`config.mk`:
```
export PLATFORM = ihp-sg13g2
export DESIGN_NAME = fetch_queue
export DESIGN_NICKNAME = d
export VERILOG_FILES = /design/src/rtl/fetch_queue.sv
export SDC_FILE = /design/constraint.sdc
export NUM_CORES = 1
export LEC_CHECK = 0
export BUFFER_PORTS_ARGS = -buffer_cell sg13g2_buf_2
export CELL_PAD_IN_SITES_DETAIL_PLACEMENT = 0
export CELL_PAD_IN_SITES_GLOBAL_PLACEMENT = 1
export CORE_AREA = 18 18 300 303
export DETAILED_ROUTE_END_ITERATION = 8
export DIE_AREA = 0 0 318 321
export PLACE_DENSITY_LB_ADDON = 0.12
export SLEW_MARGIN = 20
export SYNTH_ARGS = -nofsm -noshare
export SYNTH_HDL_FRONTEND = slang
export SYNTH_SLANG_ARGS = --single-unit
```
`constraint.sdc`:
```
create_clock -name clk -period 4.3 [get_ports clk]
set_input_delay 0.215 -clock clk [delete_from_list [all_inputs] [get_ports clk]]
set_output_delay 0.215 -clock clk [all_outputs]
set_load 0.02 [all_outputs]
```
`src/rtl/fetch_queue.sv`:
```
// fetch_queue: in-order instruction buffer between fetch and id_stage.
// A circular FIFO of {pc, instr} pairs with valid/ready handshakes on both
// sides and a synchronous flush for branch/exception redirects.
// Optional feature: define FETCH_QUEUE_BYPASS_EN to forward an incoming
// pair straight to decode when the queue is empty (zero-cycle latency).
module fetch_queue #(
  parameter int DEPTH = 8,
  parameter int XLEN  = 32
) (
  input  logic                     clk,
  input  logic                     reset,
  input  logic                     flush,
  input  logic                     enq_valid,
  output logic                     enq_ready,
  input  logic [XLEN-1:0]          enq_pc,
  input  logic [XLEN-1:0]          enq_instr,
  output logic                     deq_valid,
  input  logic                     deq_ready,
  output logic [XLEN-1:0]          deq_pc,
  output logic [XLEN-1:0]          deq_instr,
  output logic [$clog2(DEPTH):0]   count
);

  localparam int AW = $clog2(DEPTH);

  // Pointers carry one extra wrap bit above the index so full and empty
  // can be told apart when the indices match.
  logic [AW:0]     rd_ptr;
  logic [AW:0]     wr_ptr;
  logic [AW:0]     count_q;
  logic [XLEN-1:0] pc_mem    [DEPTH];
  logic [XLEN-1:0] instr_mem [DEPTH];

  logic empty;
  logic full;
  logic stored_valid;
  logic bypass_active;
  logic bypass_take;
  logic do_enq;
  logic do_deq;

  assign empty        = (rd_ptr == wr_ptr);
  assign full         = (rd_ptr[AW-1:0] == wr_ptr[AW-1:0]) && (rd_ptr[AW] != wr_ptr[AW]);
  assign stored_valid = !empty;
  assign enq_ready    = !full;
  assign count        = count_q;

`ifdef FETCH_QUEUE_BYPASS_EN
  // An empty queue forwards the offered pair to decode in the same cycle;
  // if decode takes it, it is never written so the pointers stay put.
  assign bypass_active = empty && enq_valid && !flush && !reset;
  assign bypass_take   = bypass_active && deq_ready;
`else
  assign bypass_active = 1'b0;
  assign bypass_take   = 1'b0;
`endif

  // Flush wins over both handshakes; a full queue refuses new pairs even
  // when decode frees a slot in the same cycle.
  assign do_enq = enq_valid && !full && !flush && !bypass_take;
  assign do_deq = stored_valid && deq_ready && !flush;

  // Head presentation: stored entry first, then bypassed pair, else zeros.
  always_comb begin
    deq_valid = 1'b0;
    deq_pc    = '0;
    deq_instr = '0;
    if (stored_valid) begin
      deq_valid = 1'b1;
      deq_pc    = pc_mem[rd_ptr[AW-1:0]];
      deq_instr = instr_mem[rd_ptr[AW-1:0]];
    end else if (bypass_active) begin
      deq_valid = 1'b1;
      deq_pc    = enq_pc;
      deq_instr = enq_instr;
    end
  end

  // Pointer and occupancy registers; flush returns everything to zero.
  always_ff @(posedge clk or posedge reset) begin
    if (reset) begin
      rd_ptr  <= '0;
      wr_ptr  <= '0;
      count_q <= '0;
    end else if (flush) begin
      rd_ptr  <= '0;
      wr_ptr  <= '0;
      count_q <= '0;
    end else begin
      if (do_enq) begin
        wr_ptr <= wr_ptr + 1'b1;
      end
      if (do_deq) begin
        rd_ptr <= rd_ptr + 1'b1;
      end
      case ({do_enq, do_deq})
        2'b10:   count_q <= count_q + 1'b1;
        2'b01:   count_q <= count_q - 1'b1;
        default: count_q <= count_q;
      endcase
    end
  end

  // Storage write; contents are left unreset since validity is tracked by the pointers.
  always_ff @(posedge clk) begin
    if (do_enq) begin
      pc_mem[wr_ptr[AW-1:0]]    <= enq_pc;
      instr_mem[wr_ptr[AW-1:0]] <= enq_instr;
    end
  end

endmodule

```
Word level (Yosys, flattened, before mapping)

Memories as Yosys holds them, arrays and structs flattened.
Cells that the tools add are included.

Register bits after elaboration: 12
RAM bits: 512
Bits of input ports: 69
Output and inout port bits: 70
Word-level logic and storage cells: 36
Memories: 2

Add/subtract/negate cells: 4
Equal/unequal tests: 5
Mux-type cells: 11
Reduce and logical (&&, ||, !) cells: 11

Memory list:

| memory    | words | bits a word | read ports | clocked after memory_dff | wr ports | RTL line | source |
|---|---|---|---|---|---|---|---|
| instr_mem | 8     | 32          | 1          | 0                        | 1        | 32       | `logic [XLEN-1:0] instr_mem [DEPTH];` |
| pc_mem    | 8     | 32          | 1          | 0                        | 1        | 31       | `logic [XLEN-1:0] pc_mem [DEPTH];` |

Operators by type and width:

| kind                  | count |
|---|---|
| $mux W32              | 2 |
| $mux W4               | 5 |
| $add A4 B1 Y4 const B | 3 |
| $pmux W4 S2           | 1 |
| $logic_and A1 B1 Y1   | 5 |
| $eq A4 B4 Y1          | 1 |
| $reduce_bool A2 Y1    | 2 |
| $sub A4 B1 Y4 const B | 1 |
| $eq A3 B3 Y1          | 1 |
| $logic_not A1 Y1      | 3 |
| $mux W1               | 3 |
| $reduce_bool A3 Y1    | 1 |
| $eq A2 B1 Y1 const B  | 1 |
| $eq A2 B2 Y1 const B  | 1 |
| $ne A1 B1 Y1          | 1 |

Logic depth before layout (Yosys ltp)

Gate-level depths: netlist of the first run.

Word-level depth: 8
Gate-level depth with buffers: 11
Gate-level depth less buffers: 7

Worst setup path after synthesis of the first run

OpenSTA, ideal clock, no wires.

Kind: register to register
Start point: reg wr_ptr[1]
End point: mem instr_mem[1][0]
Library setup time: 0.122 ns
Arrival time: 1.318 ns
Required time: 4.178 ns
Setup slack: 2.860 ns
Cell stages (with the launch flop): 12
Buffers on the path: 5
Clock period less this slack: 1.440 ns
Path through: dfrbpq_1 buf_8 xnor2_1 nand4_1 buf_2 and2_2 buf_8 nand2_1 nor4_2 buf_8 buf_16 mux2_1

Longest elaborated chain between the ends: 7

Ends and longest elaborated chain:

| item                              | RTL line | source |
|---|---|---|
| start, declared                   | 29       | `logic [AW:0] wr_ptr;` |
| start signal, assigned            | 91       | `wr_ptr <= wr_ptr + 1'b1;` |
| $eq A3 B3 Y1                      | 43       | `assign full = (rd_ptr[AW-1:0] == wr_ptr[AW-1:0]) && (rd_ptr[AW] != wr_ptr[AW]);` |
| $logic_and A1 B1 Y1               | 43       |  |
| $logic_not A1 Y1                  | n/a      |  |
| named net enq_ready               | 14       | `output logic enq_ready,` |
| $logic_and A1 B1 Y1 (2 in series) | 60       | `assign do_enq = enq_valid && !full && !flush && !bypass_take;` |
| $mux W1                           | 106      | `if (do_enq) begin` |
| $mux W1 (not written as such)     | 108      | `instr_mem[wr_ptr[AW-1:0]] <= enq_instr;` |
| end, declared                     | 32       |  |

The timed path passes the listed nets, and every way through them passes these cells.

Worst setup path after layout of the first run

Start point: reg rd_ptr[0]
End point: out deq_instr[22]

Longest elaborated chain between the ends: 2
Elaborated cells on any way between the ends: 3
Those cells by class: eq/ne (1); mux (1); memory (1)

Ends and longest elaborated chain:

| item                                           | RTL line | source |
|---|---|---|
| start, declared                                | 28       | `logic [AW:0] rd_ptr;` |
| start signal, assigned                         | 94       | `rd_ptr <= rd_ptr + 1'b1;` |
| $mem_v2 Z8 W32 or $eq A4 B4 Y1 (tied branches) | n/a      |  |
| $mux W32 (*)                                   | 68       | `if (stored_valid) begin` |
| end, declared                                  | 20       | `output logic [XLEN-1:0] deq_instr,` |

Every way passes the cells marked *; elsewhere a longest branch is shown, timed or not.

==> impl_metrics.env, run 1 <==
export IMPL_hp_class="primary input to flop"
export IMPL_clk_path_buf_depth=3
export IMPL_synth_ff_type="dfrbpq_1"
export IMPL_core_area_sq_um=79900
export IMPL_cts_root_buf="buf_16"
export IMPL_placed_cells=2243
export IMPL_grt_max_degree=17
export IMPL_htreeDepth=4
export IMPL_cp_max_fo=8
export IMPL_final_util_pct=66.1
export IMPL_irDropWorstVdd_mv=6.59
export IMPL_drc=0
export IMPL_place_ws_ns=1.83
export IMPL_finalWorstSetupSlack_ns=1.49
export IMPL_clock_latency_ns=0.33
export IMPL_power_density_nw_per_um2=282
export IMPL_maxCapViolCount=0
export IMPL_clock_skew_ns=0.00798
export IMPL_slowest_delay_ns=0.40
export IMPL_grt_pass1_wl_mm=114
export IMPL_routed_wl_mm=74.4
export IMPL_fp_dieH_um=321
export IMPL_synth_most_common_cell="dfrbpq_1"
export IMPL_first_global_vias=15339
export IMPL_die_area_sq_um=102000
export IMPL_status="finished, violations left"
export IMPL_layout_cells_non_filler=2341
export IMPL_cp_arrival_ns=2.60
export IMPL_syn_inst=1627
export IMPL_crit_buf_inv=6
export IMPL_synth_avg_cell_area_sq_um=27.6
export IMPL_drtIter0Drc=480
export IMPL_switching_share_pct=18.0
export IMPL_crit_path_cell_trace="buf_1 -> buf_1 -> buf_1 -> buf_1 -> buf_1 -> mux4_1 -> nand2_1 -> a21oi_1 -> buf_2"
export IMPL_vias=13732
export IMPL_initial_core_util_pct=56.1
export IMPL_antenna_found_initial=0
export IMPL_rsz0062_at_grt="no"
export IMPL_antenna_cells=0
export IMPL_cp_slowest_cell="buf_1"
export IMPL_drt_vias_per_instance=5.87
export IMPL_die_x_um=318
export IMPL_pwr_share_clk_pct=32.2
export IMPL_antenna_left=0
export IMPL_dp_hpwl_mm=53.8
export IMPL_grt_usage_pct=9.49
export IMPL_drive_above_1_share_pct=10.3
export IMPL_fillCellCount=3452
export IMPL_ys_types=32
export IMPL_crit_type="flop to output pin"
export IMPL_internal_power_mw=12.2
export IMPL_finalCritPeriodShare_pct=65.5
export IMPL_slew_limit_headroom_pct=71.1
export IMPL_final_max_slew_viol_count=0
export IMPL_path_delay_family="buffers and inverters"
export IMPL_crit_path_start_kind="flop"
export IMPL_wl_per_cell_um=31.8
export IMPL_cp_end_kind="output pin"
export IMPL_p_seq_share_pct=53.3
export IMPL_failed_checks="fanout limit"
export IMPL_yosysWarnings=1
export IMPL_timing_hold_ws_ns=0.136
export IMPL_dr_pass1_iters=4
export IMPL_numCtsBuffers=83
export IMPL_syn_area_sq_um=44800
export IMPL_combPwrFrac_pct=14.5
export IMPL_nets=2397
export IMPL_cts_sinks=524
export IMPL_portBuffers=138
export IMPL_p_leak_nw=2080
export IMPL_fin_setup_tns_ns=0
export IMPL_postCtsSetupBuffers=0
export IMPL_max_freq_mhz=355
export IMPL_ys_seq_elements=524
export IMPL_ctsResizeCount=0
export IMPL_pin_count=139
export IMPL_synthTopCellsByArea="dfrbpq_1, mux2_1, mux4_1"
export IMPL_cts_tree="done"
export IMPL_critPathRequiredTime_ns=4.09
export IMPL_ys_seq_area_share_pct=57.2
export IMPL_synth_top_area_cell="dfrbpq_1"
export IMPL_gr_total_overflow=0
export IMPL_worst_pin_slew_ns=0.726
export IMPL_ctsHoldBuffers=0
export IMPL_drv_fanout=1
export IMPL_min_period_ns=2.81
export IMPL_crit_top_cell="buf_1"
export IMPL_setup_viol=0
export IMPL_final_hold_viol_count=0
export IMPL_gp_congestion=0.489
export IMPL_clkTransAtPathRegs_ns=0.02
export IMPL_taps=0
export IMPL_synth_commonest_cells="dfrbpq_1, mux2_1, mux4_1, buf_1, nand2_1"
export IMPL_p_switching_mw=2.68
export IMPL_area_delta_synth_final_pct=17.8
export IMPL_num_rows=75
export IMPL_post_synth_top_area_fraction_pct=57.2
-- cell usage in the layout, fill, tap and decap left out, types with 2 or more instances in the layout --
master | netlist | routed
nand4_1 | 4 | 4
nand2_1 | 75 | 75
a21o_1 | 4 | 4
xor2_1 | 11 | 11
mux4_1 | 128 | 128
dfrbpq_1 | 524 | 524
xnor2_1 | 6 | 6
nand2b_1 | 64 | 64
nor2b_1 | 2 | 2
tiehi | 1 | 512
a21oi_1 | 66 | 66
buf_1 | 107 | 153
buf_2 | 26 | 139
mux2_1 | 513 | 513
inv_1 | 4 | 4
buf_16 | 12 | 97
nor3_1 | 3 | 3
o21ai_1 | 2 | 2
nand3_1 | 5 | 5
nor4_2 | 2 | 2
nor2_1 | 15 | 15
a221oi_1 | 2 | 2
nand3b_1 | 2 | 2
-- cell type report --
cell class                 instances  area [sq um]  area share [%]
sequential                       524         25700            48.6
inverter                           4          21.8          0.0412
tie                              512          3720            7.03
multi-input combinational        911         16600            31.5
timing repair buffer             292          2370            4.49
clock buffer                      97          4400            8.33
clock inverter                     1          10.9          0.0206
-- final timing paths --
path	from	endpoint	slack [ns]	depth (start not counted)
setup reg to reg	rd_ptr[1]$_DFFE_PP0P_	instr_mem[2][30]$_DFFE_PP_	1.83	9
hold / removal	enq_instr[7]	instr_mem[3][7]$_DFFE_PP_	0.14	2
min in group asynchronous	reset	count[3]$_DFFE_PP0P_	0.20	2
hold reg to reg	instr_mem[1][7]$_DFFE_PP_	instr_mem[1][7]$_DFFE_PP_	0.31	1
setup / recovery	rd_ptr[0]$_DFFE_PP0P_	deq_instr[22]	1.49	9
max in group asynchronous	reset	rd_ptr[3]$_DFFE_PP0P_	3.78	3
-- layer usage --
metal	track usage, %	wire length [um]
Metal2	23.6	40900
Metal5	0	7
Metal4	0	379
Metal3	15.2	33100
-- cells by family after synthesis --
kind of cell | after synthesis | synth area share (%)
AO/OA/AOI/OAI | 75 | 1.58
multiplexers | 641 | 31.6
XOR/XNOR | 17 | 0.550
AND/OR/NAND/NOR | 178 | 3.36
flip-flops | 524 | 57.2
other | 1 | 0.0162
buffers and inverters | 191 | 5.63
-- registers in the layout (all words and copies together) (netlist names) --
register   cells
count          4
instr_mem    256
pc_mem       256
rd_ptr         4
wr_ptr         4
-- power groups by stage --
| stage | logic [mW] | registers, mW | clock network (mW) |
|---|---|---|---|
| 2_1_floorplan | 1.73 | 7.86 | 0 |
| 3_3_place_gp | 2.15 | 7.96 | 0 |
| 3_5_place_dp | 2.17 | 7.98 | 0 |
| 4_1_cts | 2.18 | 7.93 | 4.84 |
| 5_1_grt | 2.33 | 7.99 | 5.00 |
| 6_report | 2.16 | 7.93 | 4.79 |
-- metrics by stage --
stage	instance area (sq um)	total power, mW
2_1_floorplan	48600	9.59
3_3_place_gp	48400	10.1
3_5_place_dp	48400	10.2
4_1_cts	52800	15.0
5_1_grt	52800	15.3
6_report	52800	14.9
(Power assumes the default switching activity.)
==> run 2: changes to the inputs <==
Settings changed: CORE_AREA 18 18 300 303 to 18 18 325 328, DIE_AREA 0 0 318 321 to 0 0 343 346.
Clock period 4.3 ns to 2.3 ns, I/O delays scaled along.
==> impl_metrics.env, run 2 (synthesized netlist as in run 1, its figures left out) <==
export IMPL_core_area_sq_um=93900
export IMPL_max_freq_mhz=480
export IMPL_hp_class="primary input to flop"
export IMPL_die_area_sq_um=119000
export IMPL_path_delay_family="buffers and inverters"
export IMPL_slew_limit_headroom_pct=81.5
export IMPL_final_cell_mix="dfrbpq_1, mux2_1, tiehi, buf_2, buf_1"
export IMPL_min_to="instr_mem[3][31]$_DFFE_PP_"
export IMPL_final_hold_viol_count=0
export IMPL_area_delta_synth_final_pct=20.5
export IMPL_gr_total_overflow=0
export IMPL_p_switching_mw=5.02
export IMPL_hold_depth=2
export IMPL_drc=0
export IMPL_clock_latency_ns=0.33
export IMPL_final_util_pct=57.5
export IMPL_status="finished, violations left"
export IMPL_r2r_end="pc_mem[3][5]$_DFFE_PP_"
export IMPL_pwr_share_clk_pct=32.1
export IMPL_cts_sinks=524
export IMPL_fin_setup_tns_ns=0
export IMPL_drt_vias_per_instance=5.73
export IMPL_taps=0
export IMPL_place_ws_ns=0.297
export IMPL_antenna_left=0
export IMPL_setup_viol=0
export IMPL_layout_commonest_cell="dfrbpq_1"
export IMPL_htreeDepth=4
export IMPL_routed_wl_metal3_mm=34.7
export IMPL_routed_wl_mm=76.0
export IMPL_gp_congestion=0.472
export IMPL_power_mw=27.9
export IMPL_worst_pin_slew_ns=0.465
export IMPL_power_density_nw_per_um2=516
export IMPL_cts_root_buf="buf_16"
export IMPL_portBuffers=138
export IMPL_clock_skew_ns=0.00613
export IMPL_cp_arrival_ns=1.97
export IMPL_irDropWorstVdd_mv=5.89
export IMPL_min_period_ns=2.08
export IMPL_antenna_cells=0
export IMPL_drv_fanout=1
export IMPL_cts_tree="done"
export IMPL_crit_path_cell_trace="buf_2 -> buf_2 -> buf_1 -> mux4_1 -> nand2_1 -> a21oi_1 -> buf_2"
export IMPL_dr_pass1_iters=4
export IMPL_grt_pass1_wl_mm=117
export IMPL_initial_core_util_pct=47.8
export IMPL_dpl_cell_area_sq_um=48600
export IMPL_first_global_vias=15764
export IMPL_p_seq_share_pct=53.1
export IMPL_crit_path_start_kind="flop"
export IMPL_slowest_delay_ns=0.31
export IMPL_cp_max_fo=8
export IMPL_finalCritPeriodShare_pct=90.6
export IMPL_final_max_slew_viol_count=0
export IMPL_worstRegToRegCells=8
export IMPL_failed_checks="fanout limit"
export IMPL_wl_metal2_mm=41.0
export IMPL_maxCapViolCount=0
export IMPL_reg2reg_slack_ns=0.35
export IMPL_cp_slowest_cell="buf_1"
export IMPL_use_metal2_pct=19.8
export IMPL_vias=13851
export IMPL_crit_type="flop to output pin"
export IMPL_clkTransAtPathRegs_ns=0.02
export IMPL_grt_metal3_usage_pct=14.3
export IMPL_num_rows=81
export IMPL_dp_hpwl_mm=55.5
export IMPL_crit_buf_inv=4
export IMPL_dr_wl_metal4_um=315
export IMPL_crit_top_cell="buf_2"
export IMPL_cp_end_kind="output pin"
export IMPL_pin_count=139
export IMPL_clk_path_buf_depth=3
export IMPL_rsz0062_at_grt="no"
export IMPL_hp_start="enq_instr[31]"
export IMPL_switching_share_pct=18.0
export IMPL_grt_usage_pct=8.42
export IMPL_p_leak_nw=2890
export IMPL_die_x_um=343
export IMPL_combPwrFrac_pct=14.7
export IMPL_grtUsagemetal4_pct=0
export IMPL_fp_dieH_um=346
export IMPL_drive_above_1_share_pct=11.7
export IMPL_finalWorstSetupSlack_ns=0.217
export IMPL_critPathRequiredTime_ns=2.18
export IMPL_wl_per_cell_um=31.4
export IMPL_busiest_layer="Metal2"
export IMPL_internal_power_mw=22.9
export IMPL_final_cell_area_sq_um=54000
export IMPL_reg2reg_from="rd_ptr[0]$_DFFE_PP0P_"
export IMPL_antenna_found_initial=0
export IMPL_nets=2475
export IMPL_numCtsBuffers=83
export IMPL_drtIter0Drc=427
export IMPL_grt_max_degree=17
run 2: changes by cell type in the layout (fill, tap and decap cells not counted):
cell,change
buf_1,-21
buf_2,+39
buf_4,+2
buf_8,+1
dlygate4sd3_1,+57
run 2: area by class of cell:
type                       count  area (sq um)
clock inverter                 1          10.9
sequential                   524         25700
clock buffer                  97          4400
multi-input combinational    911         16600
timing repair buffer         370          3560
tie                          512          3720
fill                        4568         39900
inverter                       4          21.8
run 2: worst max path at each step:
stage,start,depth (start not counted),end,slack (ns)
3_5_place_dp,rd_ptr[0]$_DFFE_PP0P_,7,deq_pc[2],0.30
5_1_grt,rd_ptr[1]$_DFFE_PP0P_,7,deq_pc[2],0.003
6_report,rd_ptr[0]$_DFFE_PP0P_,7,deq_instr[13],0.22
3_3_place_gp,rd_ptr[0]$_DFFE_PP0P_,7,deq_pc[4],0.32
4_1_cts,rd_ptr[1]$_DFFE_PP0P_,8,deq_instr[30],0.04
2_1_floorplan,wr_ptr[1]$_DFFE_PP0P_,11,instr_mem[1][0]$_DFFE_PP_,0.86
run 2: timing repair:
action | in CTS | in global routing
hold buffers | 55 | 2
pin swaps | 1 | 0
resized for setup | 4 | 6
cloned | 0 | 0
setup buffers | 3 | 0
endpoints found under the setup margin | 23 | 12
endpoints found under the hold margin | 335 | 2
run 2: per-layer routing:
layer | vias to the layer above | part of all wire (%)
Metal1 | 7487 | -
Metal2 | 6310 | 54
Metal3 | 54 | 46
Metal4 | 0 | 0.41
Metal5 | - | 0
run 2: worst register-to-register path: stages, from the launching register on:
cell,delay (ns)
dfrbpq_1,0.30
xnor2_1,0.16
nand4_1,0.09
and2_2,0.15
nand3_1,0.14
nor3_2,0.32
buf_4,0.21
buf_1,0.24
mux2_1,0.22
run 2: through the flow:
step | instances | hold WS, ns
after floorplan | 2138 | 0.298
after global placement | 2261 | 0.303
after global routing | 2419 | 0.00249
final | 2419 | 0.0438
after detailed placement | 2261 | 0.309
after CTS | 2417 | 0.000206
run 2: power groups by stage:
| stage | sequential, mW | clock, mW | combinational (mW) |
|---|---|---|---|
| floorplan | 14.7 | 0 | 3.23 |
| finish | 14.8 | 8.96 | 4.11 |
| detailed placement | 14.9 | 0 | 4.07 |
| CTS | 14.8 | 9.08 | 4.17 |
| global route | 14.9 | 9.43 | 4.45 |
| global placement | 14.9 | 0 | 4.04 |
==> run 3: changes to the inputs <==
Settings changed: ABC_AREA set to 1, CORE_AREA 18 18 325 328 to 18 18 333 336, DIE_AREA 0 0 343 346 to 0 0 351 354.
==> impl_metrics.env, run 3 <==
export IMPL_dr_pass1_iters=5
export IMPL_ys_types=29
export IMPL_grt_usage_pct=9.30
export IMPL_drc=0
export IMPL_synth_most_common_cell="o21ai_1"
export IMPL_nets=3404
export IMPL_dp_hpwl_mm=67.3
export IMPL_area_delta_synth_final_pct=21.5
export IMPL_taps=0
export IMPL_synthTopCellsByArea="dfrbpq_1, o21ai_1, nand2_1"
export IMPL_setup_viol=0
export IMPL_pin_count=139
export IMPL_cp_arrival_ns=1.94
export IMPL_crit_path_start_kind="flop"
export IMPL_drt_vias_per_instance=5.74
export IMPL_syn_area_sq_um=44400
export IMPL_clock_latency_ns=0.34
export IMPL_gr_total_overflow=0
export IMPL_portBuffers=138
export IMPL_p_leak_nw=3090
export IMPL_clk_path_buf_depth=3
export IMPL_synth_avg_cell_area_sq_um=18.0
export IMPL_status="finished, violations left"
export IMPL_r2r_end="instr_mem[4][29]$_DFFE_PP_"
export IMPL_failed_checks="fanout limit"
export IMPL_irDropWorstVdd_mv=12.4
export IMPL_die_area_sq_um=124000
export IMPL_finalCritPeriodShare_pct=89.6
export IMPL_multiInputGateArea_sq_um=15500
export IMPL_power_density_nw_per_um2=477
export IMPL_num_rows=83
export IMPL_ys_seq_area_share_pct=57.9
export IMPL_crit_type="flop to output pin"
export IMPL_drive_above_1_share_pct=9.47
export IMPL_cts_root_buf="buf_16"
export IMPL_fin_setup_tns_ns=0
export IMPL_cts_sinks=524
export IMPL_antenna_cells=0
export IMPL_antenna_left=0
export IMPL_routed_wl_mm=89.6
export IMPL_synth_commonest_cells="o21ai_1, nand2_1, dfrbpq_1, inv_1, a221oi_1"
export IMPL_initial_core_util_pct=45.0
export IMPL_final_hold_viol_count=0
export IMPL_htreeDepth=4
export IMPL_reg2reg_from="rd_ptr[1]$_DFFE_PP0P_"
export IMPL_synth_ff_type="dfrbpq_1"
export IMPL_final_max_slew_viol_count=0
export IMPL_wl_per_cell_um=26.7
export IMPL_gp_congestion=0.481
export IMPL_reg2reg_slack_ns=0.30
export IMPL_fp_dieH_um=354
export IMPL_core_area_sq_um=98600
export IMPL_final_cell_mix="o21ai_1, nand2_1, dfrbpq_1, tiehi, buf_1"
export IMPL_cts_tree="done"
export IMPL_cp_max_fo=8
export IMPL_yosysWarnings=1
export IMPL_cp_end_kind="output pin"
export IMPL_power_mw=25.7
export IMPL_layout_commonest_cell="o21ai_1"
export IMPL_min_period_ns=2.06
export IMPL_synth_top_area_cell="dfrbpq_1"
export IMPL_numCtsBuffers=83
export IMPL_drv_fanout=1
export IMPL_grt_max_degree=17
export IMPL_post_synth_top_area_fraction_pct=57.9
export IMPL_die_x_um=351
export IMPL_hp_class="primary input to async pin"
export IMPL_postCtsSetupBuffers=0
export IMPL_syn_inst=2470
export IMPL_vias=19222
export IMPL_ys_seq_elements=524
export IMPL_maxCapViolCount=0
export IMPL_drtIter0Drc=846
export IMPL_slew_limit_headroom_pct=86.5
export IMPL_clock_skew_ns=0.00948
export IMPL_seqCellArea_sq_um=25700
export IMPL_max_freq_mhz=485
export IMPL_grt_pass1_wl_mm=138
export IMPL_antenna_found_initial=0
export IMPL_rsz0062_at_grt="no"
export IMPL_worst_pin_slew_ns=0.338
export IMPL_worstRegToRegCells=10
export IMPL_critPathRequiredTime_ns=2.18
export IMPL_clkTransAtPathRegs_ns=0.03
export IMPL_first_global_vias=20065
export IMPL_fillCellCount=5460
export IMPL_timing_hold_ws_ns=0.0779
-- run 3: changes by cell type in the layout (fill, tap and decap cells not counted), sizes merged, moves of 21 or more --
cell         before  now
nor4              3   24
a221oi            2  109
mux4            128    0
o21ai             2  560
buf             410  571
nor3              4   54
nand2b           64    1
inv               5  120
nor2b             2   72
mux2            513   92
dlygate4sd3      57    1
a21o              4   62
nand2            75  556
-- run 3: cells by family after synthesis --
kind of cell              Yosys count  synth area share [%]
buffers and inverters             325                  7.23
xor gates and xnor gates            5                 0.164
and+or+nand+nor                   733                  12.9
DFF                               524                  57.9
other                               1                0.0164
AOI/OAI and AO/OA                 790                  18.0
muxes                              92                  3.76
-- run 3: repair_timing --
action,4_1_cts,5_1_grt
hold buffers,1,0
setup endpoints to repair,13,34
hold endpoints to repair,2,0
gates resized for setup,5,17
-- run 3: critical path, cell delays in order, from the launching register on --
cell      delay [ns]
dfrbpq_1        0.24
buf_2           0.17
buf_2           0.16
buf_1           0.20
buf_1           0.27
mux2_1          0.18
a221oi_1        0.07
nor3_1          0.17
buf_2           0.15
-- run 3: worst max path at each step --
| stage | from | end | slack (ns) | cells after the start |
|---|---|---|---|---|
| after floorplan | rd_ptr[1]$_DFFE_PP0P_ | instr_mem[6][0]$_DFFE_PP_ | 0.92 | 13 |
| after global placement | rd_ptr[0]$_DFFE_PP0P_ | deq_pc[15] | 0.36 | 8 |
| after detailed placement | rd_ptr[1]$_DFFE_PP0P_ | deq_instr[30] | 0.35 | 9 |
| after CTS | rd_ptr[0]$_DFFE_PP0P_ | deq_pc[17] | 0.02 | 10 |
| after global routing | rd_ptr[1]$_DFFE_PP0P_ | deq_pc[29] | 0.01 | 8 |
| final | rd_ptr[0]$_DFFE_PP0P_ | deq_pc[3] | 0.24 | 8 |
-- run 3: cell type report --
type / count / area share, %
inverter: 119 / 1.22
sequential: 524 / 47.6
multi-input combinational: 1620 / 28.7
tie: 512 / 6.90
clock inverter: 1 / 0.0202
clock buffer: 97 / 8.16
timing repair buffer: 475 / 7.36
-- run 3: metal layers --
layer | vias to the layer above | track usage, % | wire length (um)
Metal2 | 8814 | 21.7 | 46700
Metal5 | - | 0 | 0
Metal1 | 10162 | - | -
Metal3 | 246 | 15.9 | 41300
Metal4 | 0 | 0.0468 | 1570
-- run 3: through the flow --
step | setup slack (ns) | utilization [%] | cell area [sq um] | cells
2_1_floorplan | 0.923 | - | 48100 | 2981
3_5_place_dp | 0.346 | 50.1 | 49400 | 3249
6_report | 0.240 | 54.6 | 53900 | 3348
3_3_place_gp | 0.362 | 50.1 | 49400 | 3249
5_1_grt | 0.0100 | 54.6 | 53900 | 3348
4_1_cts | 0.0218 | 54.6 | 53900 | 3348
-- run 3: where the power goes --
| part | switching, mW | internal, mW |
|---|---|---|
| sequential | 0.408 | 14.0 |
| clock | 2.88 | 6.12 |
| combinational | 1.37 | 0.991 |
| total | 4.66 | 21.1 |
